File: src/rtl/imem_loader_ctrl_pkg.sv
// imem_loader_ctrl_pkg: shared IMEM types and sizing
package imem_loader_ctrl_pkg;
  typedef logic [31:0] u32_t;
  typedef enum logic [1:0] {IDLE = 2'd0, LOAD = 2'd1, RUN = 2'd2} imem_ctrl_state_t;
  localparam int IMEM_SIZE_WORDS = 256;
endpackage

File: src/rtl/imem_loader_ctrl_if.sv
// imem_loader_ctrl_if: loader, fetch and IMEM port bundle of the IMEM loader controller
interface imem_loader_ctrl_if import imem_loader_ctrl_pkg::*; #(
  parameter int SIZE_WORDS = IMEM_SIZE_WORDS
) ();
  localparam int CW = $clog2(SIZE_WORDS) + 1;
  logic          load_start;
  logic          ld_valid;
  u32_t          ld_data;
  logic          ld_last;
  logic          ld_ready;
  logic          fetch_req;
  u32_t          fetch_addr;
  u32_t          fetch_data;
  logic          fetch_valid;
  logic          core_stall;
  u32_t          mem_addr;
  logic          mem_we;
  u32_t          mem_wdata;
  u32_t          mem_rdata;
  logic          load_done;
  logic          load_err;
  logic [CW-1:0] word_count;
  modport slave (
    input  load_start, ld_valid, ld_data, ld_last, fetch_req, fetch_addr, mem_rdata,
    output ld_ready, fetch_data, fetch_valid, core_stall, mem_addr, mem_we, mem_wdata,
           load_done, load_err, word_count
  );
  modport master (
    output load_start, ld_valid, ld_data, ld_last, fetch_req, fetch_addr, mem_rdata,
    input  ld_ready, fetch_data, fetch_valid, core_stall, mem_addr, mem_we, mem_wdata,
           load_done, load_err, word_count
  );
endinterface

File: src/rtl/imem_loader_ctrl.sv
// imem_loader_ctrl: arbitrates the IMEM port between the image loader and core fetch
module imem_loader_ctrl import imem_loader_ctrl_pkg::*; #(
  parameter int SIZE_WORDS = IMEM_SIZE_WORDS,
  parameter bit AUTO_RUN   = 1'b0
) (
  input logic         clk,
  input logic         rst_n,
  imem_loader_ctrl_if.slave bus
);
  localparam int AW = $clog2(SIZE_WORDS);
  localparam int CW = AW + 1;
  localparam logic [1:0] S_IDLE = IDLE;
  localparam logic [1:0] S_LOAD = LOAD;
  localparam logic [1:0] S_RUN  = RUN;
  localparam logic [1:0] S_RST  = AUTO_RUN ? S_RUN : S_IDLE;
  logic [1:0]    state_q, state_d;
  logic [AW-1:0] ptr_q, ptr_d;
  logic [CW-1:0] cnt_q, cnt_d;
  logic          err_q, err_d, done_q, done_d;
  logic          in_load, in_run, acc, full;
  assign in_load = state_q == S_LOAD;
  assign in_run  = state_q == S_RUN;
  assign acc     = in_load & bus.ld_valid;
  assign full    = ptr_q == AW'(SIZE_WORDS - 1);
  // the pointer holds at the top word so an overflowing image never wraps onto word 0
  always_comb begin
    state_d = state_q;
    ptr_d   = ptr_q;
    cnt_d   = cnt_q;
    err_d   = err_q;
    done_d  = 1'b0;
    if (in_load) begin
      if (acc) begin
        ptr_d = full ? ptr_q : ptr_q + 1'b1;
        cnt_d = cnt_q + 1'b1;
        if (bus.ld_last || full) begin
          state_d = S_RUN;
          done_d  = 1'b1;
          err_d   = !bus.ld_last;
        end
      end
    end else begin
      state_d = bus.load_start ? S_LOAD : in_run ? S_RUN : S_IDLE;
      if (bus.load_start || !in_run) begin
        ptr_d = '0;
        cnt_d = '0;
        err_d = 1'b0;
      end
    end
  end
  always_ff @(posedge clk or negedge rst_n) begin
    if (!rst_n) begin
      state_q <= S_RST;
      ptr_q   <= '0;
      cnt_q   <= '0;
      err_q   <= 1'b0;
      done_q  <= 1'b0;
    end else begin
      state_q <= state_d;
      ptr_q   <= ptr_d;
      cnt_q   <= cnt_d;
      err_q   <= err_d;
      done_q  <= done_d;
    end
  end
  assign bus.ld_ready    = in_load;
  assign bus.mem_we      = acc;
  assign bus.mem_wdata   = acc ? bus.ld_data : '0;
  assign bus.mem_addr    = in_run ? bus.fetch_addr : in_load ? 32'({ptr_q, 2'b00}) : '0;
  assign bus.fetch_valid = in_run & bus.fetch_req;
  assign bus.fetch_data  = in_run ? bus.mem_rdata : '0;
  assign bus.core_stall  = !in_run;
  assign bus.load_done   = done_q;
  assign bus.load_err    = err_q;
  assign bus.word_count  = cnt_q;
endmodule

File: src/flat_wrapper.sv
// flat-port wrapper written by rule: the top's interface ports become plain ports
module imem_loader_ctrl_flat import imem_loader_ctrl_pkg::*;
#(
  parameter int SIZE_WORDS = IMEM_SIZE_WORDS,
  parameter bit AUTO_RUN   = 1'b0
)
  (clk, rst_n, bus_load_start, bus_ld_valid, bus_ld_data, bus_ld_last, bus_fetch_req, bus_fetch_addr, bus_mem_rdata, bus_ld_ready, bus_fetch_data, bus_fetch_valid, bus_core_stall, bus_mem_addr, bus_mem_we, bus_mem_wdata, bus_load_done, bus_load_err, bus_word_count);
  imem_loader_ctrl_if #(.SIZE_WORDS(SIZE_WORDS)) bus_i ();
  input logic clk;
  input logic rst_n;
  input wire logic [$bits(bus_i.load_start)-1:0] bus_load_start;
  input wire logic [$bits(bus_i.ld_valid)-1:0] bus_ld_valid;
  input wire logic [$bits(bus_i.ld_data)-1:0] bus_ld_data;
  input wire logic [$bits(bus_i.ld_last)-1:0] bus_ld_last;
  input wire logic [$bits(bus_i.fetch_req)-1:0] bus_fetch_req;
  input wire logic [$bits(bus_i.fetch_addr)-1:0] bus_fetch_addr;
  input wire logic [$bits(bus_i.mem_rdata)-1:0] bus_mem_rdata;
  output wire logic [$bits(bus_i.ld_ready)-1:0] bus_ld_ready;
  output wire logic [$bits(bus_i.fetch_data)-1:0] bus_fetch_data;
  output wire logic [$bits(bus_i.fetch_valid)-1:0] bus_fetch_valid;
  output wire logic [$bits(bus_i.core_stall)-1:0] bus_core_stall;
  output wire logic [$bits(bus_i.mem_addr)-1:0] bus_mem_addr;
  output wire logic [$bits(bus_i.mem_we)-1:0] bus_mem_we;
  output wire logic [$bits(bus_i.mem_wdata)-1:0] bus_mem_wdata;
  output wire logic [$bits(bus_i.load_done)-1:0] bus_load_done;
  output wire logic [$bits(bus_i.load_err)-1:0] bus_load_err;
  output wire logic [$bits(bus_i.word_count)-1:0] bus_word_count;
  assign bus_i.load_start = bus_load_start;
  assign bus_i.ld_valid = bus_ld_valid;
  assign bus_i.ld_data = bus_ld_data;
  assign bus_i.ld_last = bus_ld_last;
  assign bus_i.fetch_req = bus_fetch_req;
  assign bus_i.fetch_addr = bus_fetch_addr;
  assign bus_i.mem_rdata = bus_mem_rdata;
  assign bus_ld_ready = bus_i.ld_ready;
  assign bus_fetch_data = bus_i.fetch_data;
  assign bus_fetch_valid = bus_i.fetch_valid;
  assign bus_core_stall = bus_i.core_stall;
  assign bus_mem_addr = bus_i.mem_addr;
  assign bus_mem_we = bus_i.mem_we;
  assign bus_mem_wdata = bus_i.mem_wdata;
  assign bus_load_done = bus_i.load_done;
  assign bus_load_err = bus_i.load_err;
  assign bus_word_count = bus_i.word_count;
  imem_loader_ctrl #(.SIZE_WORDS(SIZE_WORDS), .AUTO_RUN(AUTO_RUN)) u_core (.clk(clk), .rst_n(rst_n), .bus(bus_i));
endmodule
File: config.mk
export PLATFORM = asap7
export DESIGN_NAME = imem_loader_ctrl_flat
export DESIGN_NICKNAME = d
export VERILOG_FILES = /design/src/rtl/imem_loader_ctrl_pkg.sv /design/src/rtl/imem_loader_ctrl_if.sv /design/src/rtl/imem_loader_ctrl.sv /design/src/flat_wrapper.sv
export SDC_FILE = /design/constraint.sdc
export NUM_CORES = 1
export LEC_CHECK = 0
export BUFFER_PORTS_ARGS = -buffer_cell BUFx2_ASAP7_75t_R
export CAP_MARGIN = 40
export CORE_ASPECT_RATIO = 0.75
export CORE_MARGIN = 2
export CORE_UTILIZATION = 40
export CORNER = TC
export CTS_CLUSTER_DIAMETER = 30
export CTS_CLUSTER_SIZE = 8
export DETAILED_ROUTE_END_ITERATION = 6
export PLACE_DENSITY = 0.84
export REMOVE_ABC_BUFFERS = 1
export SLEW_MARGIN = 20
export SYNTH_ARGS = -nofsm -noshare
export SYNTH_HDL_FRONTEND = slang
export SYNTH_SLANG_ARGS = --single-unit
File: constraint.sdc
# times in ps, capacitances in fF
create_clock -name clk -period 320 [get_ports clk]
set_clock_uncertainty 10 [all_clocks]
set_input_delay 64 -clock clk [delete_from_list [all_inputs] [get_ports clk]]
set_output_delay 64 -clock clk [all_outputs]
set_load 2 [all_outputs]
Word-level counts from Yosys, hierarchy flattened. Cells that the tools add are included. W data, S select, Z words.

Input port bits: 102. Bits in registers: 21. Logic and storage cells: 47.

Bitwise logic cells: 2. $add $sub $neg: 2. Reduce and logical (&&, ||, !) cells: 9. Mux-type cells: 23. Equal/unequal tests: 6.

Operator list (number): $mux W32 (3); $mux W8 (4); $mux W9 (3); $mux W10 (1); $mux W2 (5); $add A9 B1 Y9 const B (1); $add A8 B1 Y8 const B (1); $eq A8 B8 Y1 const B (1); $mux W1 (7); $ne A2 B2 Y1 const B (3); $reduce_and A3 Y1 (2); $reduce_and A2 Y1 (2); $and A1 B1 Y1 (2); $eq A2 B1 Y1 const B (1); $eq A2 B2 Y1 const B (1); $logic_not A1 Y1 (2); $logic_or A1 B1 Y1 (2); $reduce_bool A2 Y1 (1).

Logic depth before layout (Yosys ltp). Gate-level depths: netlist (run 1).

Depth after elaboration: 5. Gate-level depth with buffers: 7.

Worst setup path before layout (run 1). OpenSTA, ideal clock, no wires.

Path kind: register to output. Start point: register u_core.state_q[1]. End point: output port bus_mem_wdata[10]. Buffers on the path: 2. Stages on the path, launching flop included: 7. Path slack: 23.0 ps. Data arrival time: 223.0 ps. Data required time: 246.0 ps. Path through: DFFASRHQNx1 -> INVx3 -> OR3x1 -> BUFx6f -> INVx3 -> BUFx2 -> AND2x2.

Cells in the longest elaborated chain, start to end: 3.

RTL lines: from (decl) (line imem_loader_ctrl.sv:16) `logic [1:0] state_q, state_d;`; from (signal assigned) (line imem_loader_ctrl.sv:59) `state_q <= state_d;`; $eq A2 B1 Y1 (line imem_loader_ctrl.sv:21) `assign in_load = state_q == S_LOAD;`; $and A1 B1 Y1 (line imem_loader_ctrl.sv:23) `assign acc = in_load & bus.ld_valid;`; $mux W32 (line imem_loader_ctrl.sv:68) `assign bus.mem_wdata = acc ? bus.ld_data : '0;`; to (decl) (line flat_wrapper.sv:24) `output wire logic [$bits(bus_i.mem_wdata)-1:0] bus_mem_wdata;`.

No other way between the ends.

Worst setup path in the final report (run 1).
Start point: register u_core.state_q[1]. End point: output port bus_mem_wdata[19].

Same word-level chain as after synthesis.

==> results of run 1 <==
==> worst paths after layout <==
kind,depth (start not counted),from,endpoint
max,5,u_core.state_q[1],bus_mem_wdata[19]
min,1,rst_n,u_core.ptr_q[4]
max reg2reg,4,u_core.ptr_q[4],u_core.bus.load_err
min reg2reg,1,u_core.bus.load_err,u_core.bus.load_err
max in group asynchronous,1,rst_n,u_core.ptr_q[5]
min in group clk,3,bus_ld_last,u_core.bus.load_err
==> through the flow <==
stage	setup WS [ps]	cell area, sq um
floorplan	-114	28.0
global placement	14.2	45.7
detailed placement	9.70	45.7
CTS	-9.50	47.1
global route	-18.7	48.0
finish	-10.4	48.0
==> power by group through the flow <==
stage	logic (mW)	clock network (mW)	registers (mW)
floorplan	0.205	0	0.105
global placement	0.363	0	0.0812
detailed placement	0.367	0	0.0815
CTS	0.393	0.0477	0.0791
global route	0.424	0.0499	0.0799
finish	0.407	0.0476	0.0792
==> flip-flops by register name, summed over array words and instances (netlist names) <==
name and cells:
u_core.bus.load_done 1, u_core.ptr_q 8, u_core.state_q 2, u_core.bus.word_count 9
u_core.bus.load_err 1
==> layout make-up <==
class	instances	area [sq um]	area share (%)
clock buffers	4	0.423	0.881
inverters	29	1.40	2.92
multi-input cells	176	18.2	38.0
flip-flops and latches	21	7.96	16.6
well taps	52	1.52	3.16
tie cells	21	0.919	1.91
repair buffers	224	17.3	36.1
repair inverters	3	0.219	0.456
==> cells in the final DEF, fill, tap and decap left out, drive strengths merged, types with 2 or more instances in the layout <==
cell	count
AO22	8
DFFASRHQN	21
OA211	3
OR5	2
OA21	7
AND3	63
TIEHI	21
AO31	4
NAND2	4
AO21	5
AND5	2
BUF	228
OAI21	5
AND4	3
INV	32
AOI21	3
AND2	36
OR3	10
OR4	8
OA31	2
NOR2	4
==> synth_stat cells (2+ instances only) <==
cell,count,area [sq um]
BUFx6f,3,0.437
INVx1,26,1.14
DFFASRHQNx1,21,7.96
NOR2x1,3,0.262
AO22x1,8,1.05
OA31x2,2,0.437
AND5x1,2,0.233
AND4x1,3,0.306
OA21x2,7,0.714
OA211x2,3,0.350
OR3x1,10,0.875
AO21x1,5,0.437
NAND2x1,3,0.262
BUFx2,15,1.09
AOI21x1,3,0.350
INVx3,2,0.146
OR4x1,7,0.714
AND2x2,35,3.06
BUFx3,4,0.350
AO31x2,4,0.933
AND3x1,62,5.42
OAI21x1,5,0.583
==> what timing repair did <==
action,4_1_cts,5_1_grt
setup buffers,4,0
endpoints found under the setup margin,44,79
gates cloned,3,2
hold buffers,0,0
endpoints found under the hold margin,0,0
pin swaps,2,5
gates resized for setup,22,24
==> cell families after synthesis <==
group,count (synthesis),share of synthesized area (%)
simple gates,134,42.4
buf+inv,51,11.1
compound gates,41,18.9
flops,21,27.5
other cells,1,0.151
==> critical path, cell delays in order (launching register included) <==
cell         delay, ps
DFFASRHQNx1         72
INVx3               11
OR3x2               53
INVx3               24
AND2x2              25
BUFx2               21
==> routing by layer <==
layer / GRT usage [%] / part of all wire [%]
M7: 0 / 0
M2: 14.5 / 26
M5: 3.84 / 8.2
M6: 0 / 0
M4: 11.1 / 24
M3: 16.9 / 42
==> summary.md, run 1 <==
| Metric | Value |
|---|---|
| Status | complete, but fails checks |
| Failing checks | setup timing |
| Ant diodes | 0 |
| Comb power frac | roughly three quarters |
| Most used DFF post-synth | DFFASRHQNx1 |
| VDD IR-drop max | around 4.3 mV |
| RSZ-0062 raised after global routing | yes |
| DP HPWL | ~1100 um |
| Fillers | roughly 380 |
| Num rows | 26 |
| Syn Area/Cell | between 0.1 and 0.15 sq um |
| Synthesized flop and latch total | 21 |
| Clk pin slew, worst setup/hold paths | roughly 40 ps |
| Setup CP Type | register to output port |
| Fraction of layout cells with a size suffix above 1 | between 60% and 70% |
| Sequential share of power | 14.8% |
| Yosys cell types | 37 |
| Vias per std cell | 6.56 |
| First-pass DRT Iterations | 4 |
| Relative slew slack | around 71% |
| Max_cap viols | 0 |
| Fin. max-slew vios | 0 |
| WL M2 | approximately 330 um |
| P_sw | between 0.2 and 0.3 mW |
| Total die area | ~160 sq um |
| Clock share of power | 8.9% |
| Net switching fraction of the power | between 40% and 50% |
| First-pass GRT wire length | about 1800 um |
| Via Count | around 3500 |
| Max Fclk | just over 3000 MHz |
| Hold WS | 8.28 ps |
| Routed wl M3 | about 540 um |
| Final hold violation count | 0 |
| Non-filler cells, final | between 500 and 600 |
| CTS tree | built |
| Cell Area, Synth | 29.0 sq um |
| Clock Latency Late Sink | just under 50 ps |
| Post-Route Utilization | between 60% and 70% |
| Largest net degree at the start of global routing | 63 |
| Final Routed Wirelength | 1290 um |
| Worst slew pin tran | 94.2 ps |
| Placed insts | slightly above 500 |
| Internal power | roughly 0.28 mW |
| Post-Syn Instances | about 250 |
| CP arrival | around 260 ps |
| Vias in the first global route | 3208 |
| Pwr dens | between 10000 and 15000 nW/um^2 |
| Setup_tns | -311 ps |
| Asr flop ratio synth | 100% |
| Net count, final | 581 |
| Core area | 68.6 sq um |
| CTS Buf Count | 3 |
| Residual DRC count | 0 |
| ANT nets after route | 0 |
| Routability-driven placement congestion ratio | between 0.6 and 0.7 |
| Initial Util | 42.3% |
| Worst setup slack after layout | -10.4 ps |
| Clock tree buffer depth | 2 |
| Seq/Total Area, Yosys | between 20% and 30% |
| Final Setup Violations | between 50 and 60 |
| Crit path required time | roughly 250 ps |
| CP max FO | 9 |
| Boundary Pins | 213 |
| Worst setup SP type | register |
| Yosys warnings | 1 |
| Die Span Y | roughly 11 um |
| Initial drt markers | 103 |
| Flop-to-flop setup slack | about 43 ps |
| H-tree depth | 1 |
| Port bufs | about 210 |
| Design Power | 0.534 mW |
| Die width | 13.8 um |
| Layout area overhead | 65.5% |
| M4 wire len | around 310 um |
| Critical Path Sink Type | output port |
| Min Tclk post-route | ~330 ps |
| P_leak | between 40 and 50 nW |
| Hold WC Path Type | input port to async pin |
| DR WL/cell | between 2 and 2.5 um |
| Root Driver | BUFx2 |
| CTS Sinks | 21 |
| Tcrit/Tclk final | 103% |
| Grt ovf | 0 |
| Gr usage total | under 10% |
(Power assumes the default switching activity.)
==> run 2: changes to the inputs <==
--- a/config.mk
+++ b/config.mk
@@ -5,8 +5,9 @@
 export SDC_FILE = /design/constraint.sdc
 export NUM_CORES = 1
 export LEC_CHECK = 0
+export ABC_AREA = 1
 export BUFFER_PORTS_ARGS = -buffer_cell BUFx2_ASAP7_75t_R
-export CAP_MARGIN = 40
+export CAP_MARGIN = 30
 export CORE_ASPECT_RATIO = 0.75
 export CORE_MARGIN = 2
 export CORE_UTILIZATION = 40
@@ -14,7 +15,7 @@
 export CTS_CLUSTER_DIAMETER = 30
 export CTS_CLUSTER_SIZE = 8
 export DETAILED_ROUTE_END_ITERATION = 6
-export PLACE_DENSITY = 0.84
+export PLACE_DENSITY = 0.83
 export REMOVE_ABC_BUFFERS = 1
 export SLEW_MARGIN = 20
 export SYNTH_ARGS = -nofsm -noshare
==> summary.md, run 2 <==
| Metric | Value |
|---|---|
| Status | finished clean |
| RSZ-0062 raised after global routing | yes |
| Min Tclk post-route | 317 ps |
| M3 usage | 16.0% |
| Design Power | approximately 0.63 mW |
| M2 track demand over resource | between 10% and 20% |
| Worst setup SP type | register |
| CTS Sinks | 21 |
| Critical Path Sink Type | output port |
| Synth top area share | between 20% and 30% |
| Vias in the first global route | a little over 3000 |
| CTS Buf Count | 3 |
| Port bufs | approximately 210 |
| Initial drt markers | roughly 110 |
| Cell area after layout | approximately 48 sq um |
| Max_cap viols | 0 |
| Initial Util | about 43% |
| Ant diodes | 0 |
| Seq/Total Area, Yosys | between 20% and 30% |
| Final Setup Violations | 0 |
| Post-Syn Instances | 260 |
| Boundary Pins | between 200 and 250 |
| GRT busiest layer | M3 |
| Final Routed Wirelength | 1290 um |
| Flop-to-flop setup slack | approximately 16 ps |
| Cell taking the most area after synthesis | DFFASRHQNx1 |
| Max Fclk | 3150 MHz |
| Post-Route Utilization | approximately 70% |
| Non-filler cells, final | 544 |
| Vias per std cell | 6.49 |
| Asr flop ratio synth | 100% |
| Fin. max-slew vios | 0 |
| First-pass GRT wire length | 1840 um |
| Placed insts | 530 |
| H-tree depth | 1 |
| Crit path buffers/inverters | 3 |
| Fraction of layout cells with a size suffix above 1 | 52.4% |
| Commonest non-fill, non-tap cells in the layout | BUFx2 (199), AND3x1 (90), BUFx3 (29) |
| DR WL/cell | about 2.4 um |
| Pwr dens | ~13000 nW/um^2 |
| Relative slew slack | a little over two thirds |
| Net count, final | between 500 and 600 |
| Root Driver | BUFx2 |
| Top cells by count, synth | AND3x1 (90), INVx1 (28), BUFx2 (21), DFFASRHQNx1 (21), NOR2x1 (16) |
| Cell Area, Synth | roughly 30 sq um |
| M4 Usage GRT | 8.91% |
| Setup CP Type | register to output port |
| Die width | 13.9 um |
| Fillers | slightly below 400 |
| Gr usage total | 9.05% |
| P_leak | ~44 nW |
| Residual DRC count | 0 |
| Clock Latency Late Sink | approximately 48 ps |
| Most common cell after layout, fill and taps aside | BUFx2 |
| Slowest cell delay on critical path | approximately 70 ps |
| CP max FO | 16 |
| Final hold violation count | 0 |
| Family with the most delay on the worst path | buffers and inverters |
| Worst slew pin tran | just under 100 ps |
| Layout area overhead | 63.5% |
| Syn Area/Cell | 0.114 sq um |
| Hold-fix buffers, CTS | 0 |
| Largest net degree at the start of global routing | 55 |
| Synthesized flop and latch total | 21 |
| Die Span Y | 11.4 um |
| Yosys cell types | 26 |
| Num rows | 26 |
| Crit path required time | roughly 250 ps |
| Hold WS | 12.5 ps |
| DP HPWL | roughly 1100 um |
| Pre-CTS setup slack | between 30 and 40 ps |
| First-pass DRT Iterations | 4 |
| Setup_tns | 0 ps |
| Tcrit/Tclk final | a little under 100% |
| Yosys warnings | 1 |
| CP arrival | ~240 ps |
| CTS tree | built |
| Core area | 69.0 sq um |
| Most used DFF post-synth | DFFASRHQNx1 |
| VDD IR-drop max | roughly 5.4 mV |
| Max reg flops | 9 |
| Clk pin slew, worst setup/hold paths | ~38 ps |
| Clock tree buffer depth | 2 |
| Hold WC Path Type | input port to async pin |
| ANT nets after route | 0 |
| Worst setup slack after layout | about 3 ps |
| Routability-driven placement congestion ratio | approximately 0.6 |
| Via Count | between 3000 and 4000 |
| Total die area | 160 sq um |
| Post-DP Area | approximately 46 sq um |
| Cell mode on critical path | BUFx3 |
| Grt ovf | 0 |
| CP cell instances | BUFx3 > NOR2x2 > BUFx6f > AND3x1 > BUFx3 |
| Count leader, synth | AND3x1 |
| Synth area leaders | DFFASRHQNx1 (27%), AND3x1 (27%), BUFx2 (5.2%) |
| Crit-path slowest cell | DFFASRHQNx1 |
==> run 2: changes by cell type after synthesis, sizes merged, moves of 8 or more <==
cell,previous run,this run
NOR2,4,19
OR3,10,2
AO21,5,14
AND2,35,3
NAND2,4,18
AND3,63,90
==> run 2: kinds of logic (layout without fill, tap and decap cells) <==
logic type	Yosys count	in the layout	share of synthesized area (%)
AOI/OAI and AO/OA	46	46	17.6
xor gates and xnor gates	4	4	2.17
DFF	21	21	26.9
and+or+nand+nor	136	136	42.5
buffers and inverters	52	264	10.6
other	1	21	0.148
==> run 2: final timing paths <==
check	to	startpoint	depth (start not counted)
worst max-delay path	bus_mem_wdata[22]	u_core.state_q[0]	5
worst min-delay path	u_core.ptr_q[6]	rst_n	1
worst max register to register	u_core.ptr_q[0]	u_core.state_q[0]	8
worst min register to register	u_core.bus.word_count[7]	u_core.bus.word_count[7]	1
max in group asynchronous	u_core.bus.word_count[6]	rst_n	1
min in group clk	u_core.state_q[0]	bus_load_start	2
==> run 2: repair_timing <==
item	CTS	global route
resized for setup	6	24
setup endpoints to repair	52	91
gates cloned	0	2
setup buffers	4	4
pin swaps	0	2
==> run 2: worst reg2reg max path, stage delays in order, from the launching register on <==
cell	delay (ps)
DFFASRHQNx1	69
BUFx3	26
NOR2x2	18
BUFx3	28
BUFx3	25
NOR2x2	20
AOI21x1	21
BUFx3	38
OA21x2	31
==> run 2: metal layers <==
| metal | vias to the layer above | part of all wire [%] | routed length [um] |
|---|---|---|---|
| M6 | 0 | 0 | 0 |
| M7 | - | 0 | 0 |
| M5 | 0 | 11 | 148 |
| M4 | 124 | 20 | 258 |
| M1 | 1325 | - | - |
| M3 | 359 | 40 | 518 |
| M2 | 1723 | 28 | 365 |
==> run 2: where the power goes <==
group / internal, mW / switching [mW]
clock: 0.0228 / 0.0240
combinational: 0.213 / 0.281
sequential: 0.0725 / 0.0124
total: 0.308 / 0.318
==> run 2: cell type report <==
cell class	count	area, sq um	share of cell area [%]
multi-input cells	186	18.6	38.4
repair buffers	230	17.6	36.4
flip-flops and latches	21	7.96	16.5
well taps	52	1.52	3.13
inverters	30	1.39	2.86
tie cells	21	0.919	1.90
clock buffers	4	0.423	0.874
==> run 3: changes to the inputs <==
--- a/config.mk
+++ b/config.mk
@@ -6,16 +6,15 @@
 export NUM_CORES = 1
 export LEC_CHECK = 0
 export ABC_AREA = 1
-export BUFFER_PORTS_ARGS = -buffer_cell BUFx2_ASAP7_75t_R
 export CAP_MARGIN = 30
 export CORE_ASPECT_RATIO = 0.75
 export CORE_MARGIN = 2
-export CORE_UTILIZATION = 40
+export CORE_UTILIZATION = 50
 export CORNER = TC
-export CTS_CLUSTER_DIAMETER = 30
 export CTS_CLUSTER_SIZE = 8
 export DETAILED_ROUTE_END_ITERATION = 6
-export PLACE_DENSITY = 0.83
+export DONT_BUFFER_PORTS = 1
+export PLACE_DENSITY = 0.68
 export REMOVE_ABC_BUFFERS = 1
 export SLEW_MARGIN = 20
 export SYNTH_ARGS = -nofsm -noshare
==> summary.md, run 3 (synthesis results as in run 2) <==
| Metric | Value |
|---|---|
| CTS Sinks | 21 |
| Boundary Pins | 213 |
| First-pass GRT wire length | around 1500 um |
| Hold WC Path Type | input port to register |
| DP HPWL | around 930 um |
| H-tree depth | 1 |
| CP max FO | 58 |
| ANT nets after route | 0 |
| Via Count | 2502 |
| Post-Route Utilization | between 50% and 60% |
| Net count, final | 373 |
| Vias in the first global route | 2221 |
| Pwr dens | about 15000 nW/um^2 |
| Min Tclk post-route | 314 ps |
| Num rows | 24 |
| Port bufs | 0 |
| Final Setup Violations | 0 |
| Die Span Y | roughly 11 um |
| Fraction of layout cells with a size suffix above 1 | approximately 13% |
| Relative slew slack | 70.2% |
| Initial Util | between 50% and 60% |
| DR WL/cell | 3.33 um |
| CP arrival | about 240 ps |
| Flop-to-flop setup slack | about 26 ps |
| P_leak | approximately 22 nW |
| Clk pin slew, worst setup/hold paths | between 30 and 40 ps |
| Die width | between 10 and 15 um |
| Gr usage total | under 10% |
| Clock tree buffer depth | 2 |
| First-pass DRT Iterations | 4 |
| Core area | between 50 and 60 sq um |
| Clock Latency Late Sink | between 40 and 50 ps |
| Critical Path Sink Type | output port |
| Final hold violation count | 0 |
| Fin. max-slew vios | 0 |
| Final Routed Wirelength | about 1100 um |
| Largest net degree at the start of global routing | just under 60 |
| Cell area after layout | around 31 sq um |
| Layout area overhead | 6.01% |
| CTS tree | built |
| Max_cap viols | 0 |
| Post-DP Area | about 31 sq um |
| Vias per std cell | just under 8 |
| Status | finished clean |
| Most common cell after layout, fill and taps aside | AND3x1 |
| Grt ovf | 0 |
| Hold WS | between 7 and 8 ps |
| Worst slew pin tran | 95.3 ps |
| Ant diodes | 0 |
| Initial drt markers | between 50 and 60 |
| Crit path required time | about 250 ps |
| Tcrit/Tclk final | a little over nine tenths |
| CTS Buf Count | 3 |
| RSZ-0062 raised after global routing | yes |
| Routability-driven placement congestion ratio | between 0.5 and 0.6 |
| Max reg flops | 9 |
| Worst setup SP type | register |
| Setup CP Type | register to output port |
| VDD IR-drop max | between 3 and 4 mV |
| Root Driver | BUFx2 |
| Residual DRC count | 0 |
| Max Fclk | 3180 MHz |
| Setup_tns | 0 ps |
| Total die area | ~140 sq um |
| Commonest non-fill, non-tap cells in the layout | AND3x1 (90), INVx1 (27), DFFASRHQNx1 (21), TIEHIx1 (21), NOR2x1 (16) |
-- run 3: path summary, 6_finish.rpt --
check                                           end                      from  cells after the start
setup / recovery                 bus_fetch_data[30]         u_core.state_q[0]                      2
hold reg to reg            u_core.bus.word_count[7]  u_core.bus.word_count[7]                      1
hold / removal                    u_core.state_q[0]            bus_load_start                      1
min in group asynchronous           u_core.ptr_q[7]                     rst_n                      1
setup reg to reg                    u_core.ptr_q[2]         u_core.state_q[0]                      8
max in group asynchronous      u_core.bus.load_done                     rst_n                      1
-- run 3: worst max-delay path, stage by stage, from the launching register on --
cell and delay, ps:
DFFASRHQNx1 71, BUFx4 67, AND3x1 49
-- run 3: stage by stage --
stage	cells	power, mW	worst slack [ps]
finish	318	0.462	5.56
global route	318	0.483	-2.56
CTS	318	0.460	0.640
detailed placement	312	0.415	39.7
global placement	312	0.414	44.2
floorplan	258	0.367	-286
-- run 3: metal layers --
layer	vias to the layer above	wire [um]	global-route usage, %
M1	881	-	-
M2	1229	303	15.5
M3	278	377	14.7
M7	-	0	0
M4	114	206	7.18
M5	0	171	5.44
M6	0	0	0
-- run 3: what timing repair did --
item                                    4_1_cts  5_1_grt
resized for setup                             8        6
endpoints found under the setup margin       89       94
hold buffers                                  1        0
hold endpoints to repair                     21        0
setup buffers                                 1        0
-- run 3: area by class of cell --
type	instances	area, sq um
Clock buffer	4	0.292
Fill cell	297	25.7
Inverter	30	1.37
Multi-Input combinational cell	186	18.5
Sequential cell	21	7.96
Tap cell	48	1.40
Tie cell	21	0.919
Timing Repair Buffer	8	0.933
-- run 3: power breakdown --
part	switching (mW)	total, mW	internal, mW
clock network	0.0234	0.0362	0.0128
registers	0.0111	0.0836	0.0725
logic	0.238	0.342	0.104
total	0.273	0.462	0.189
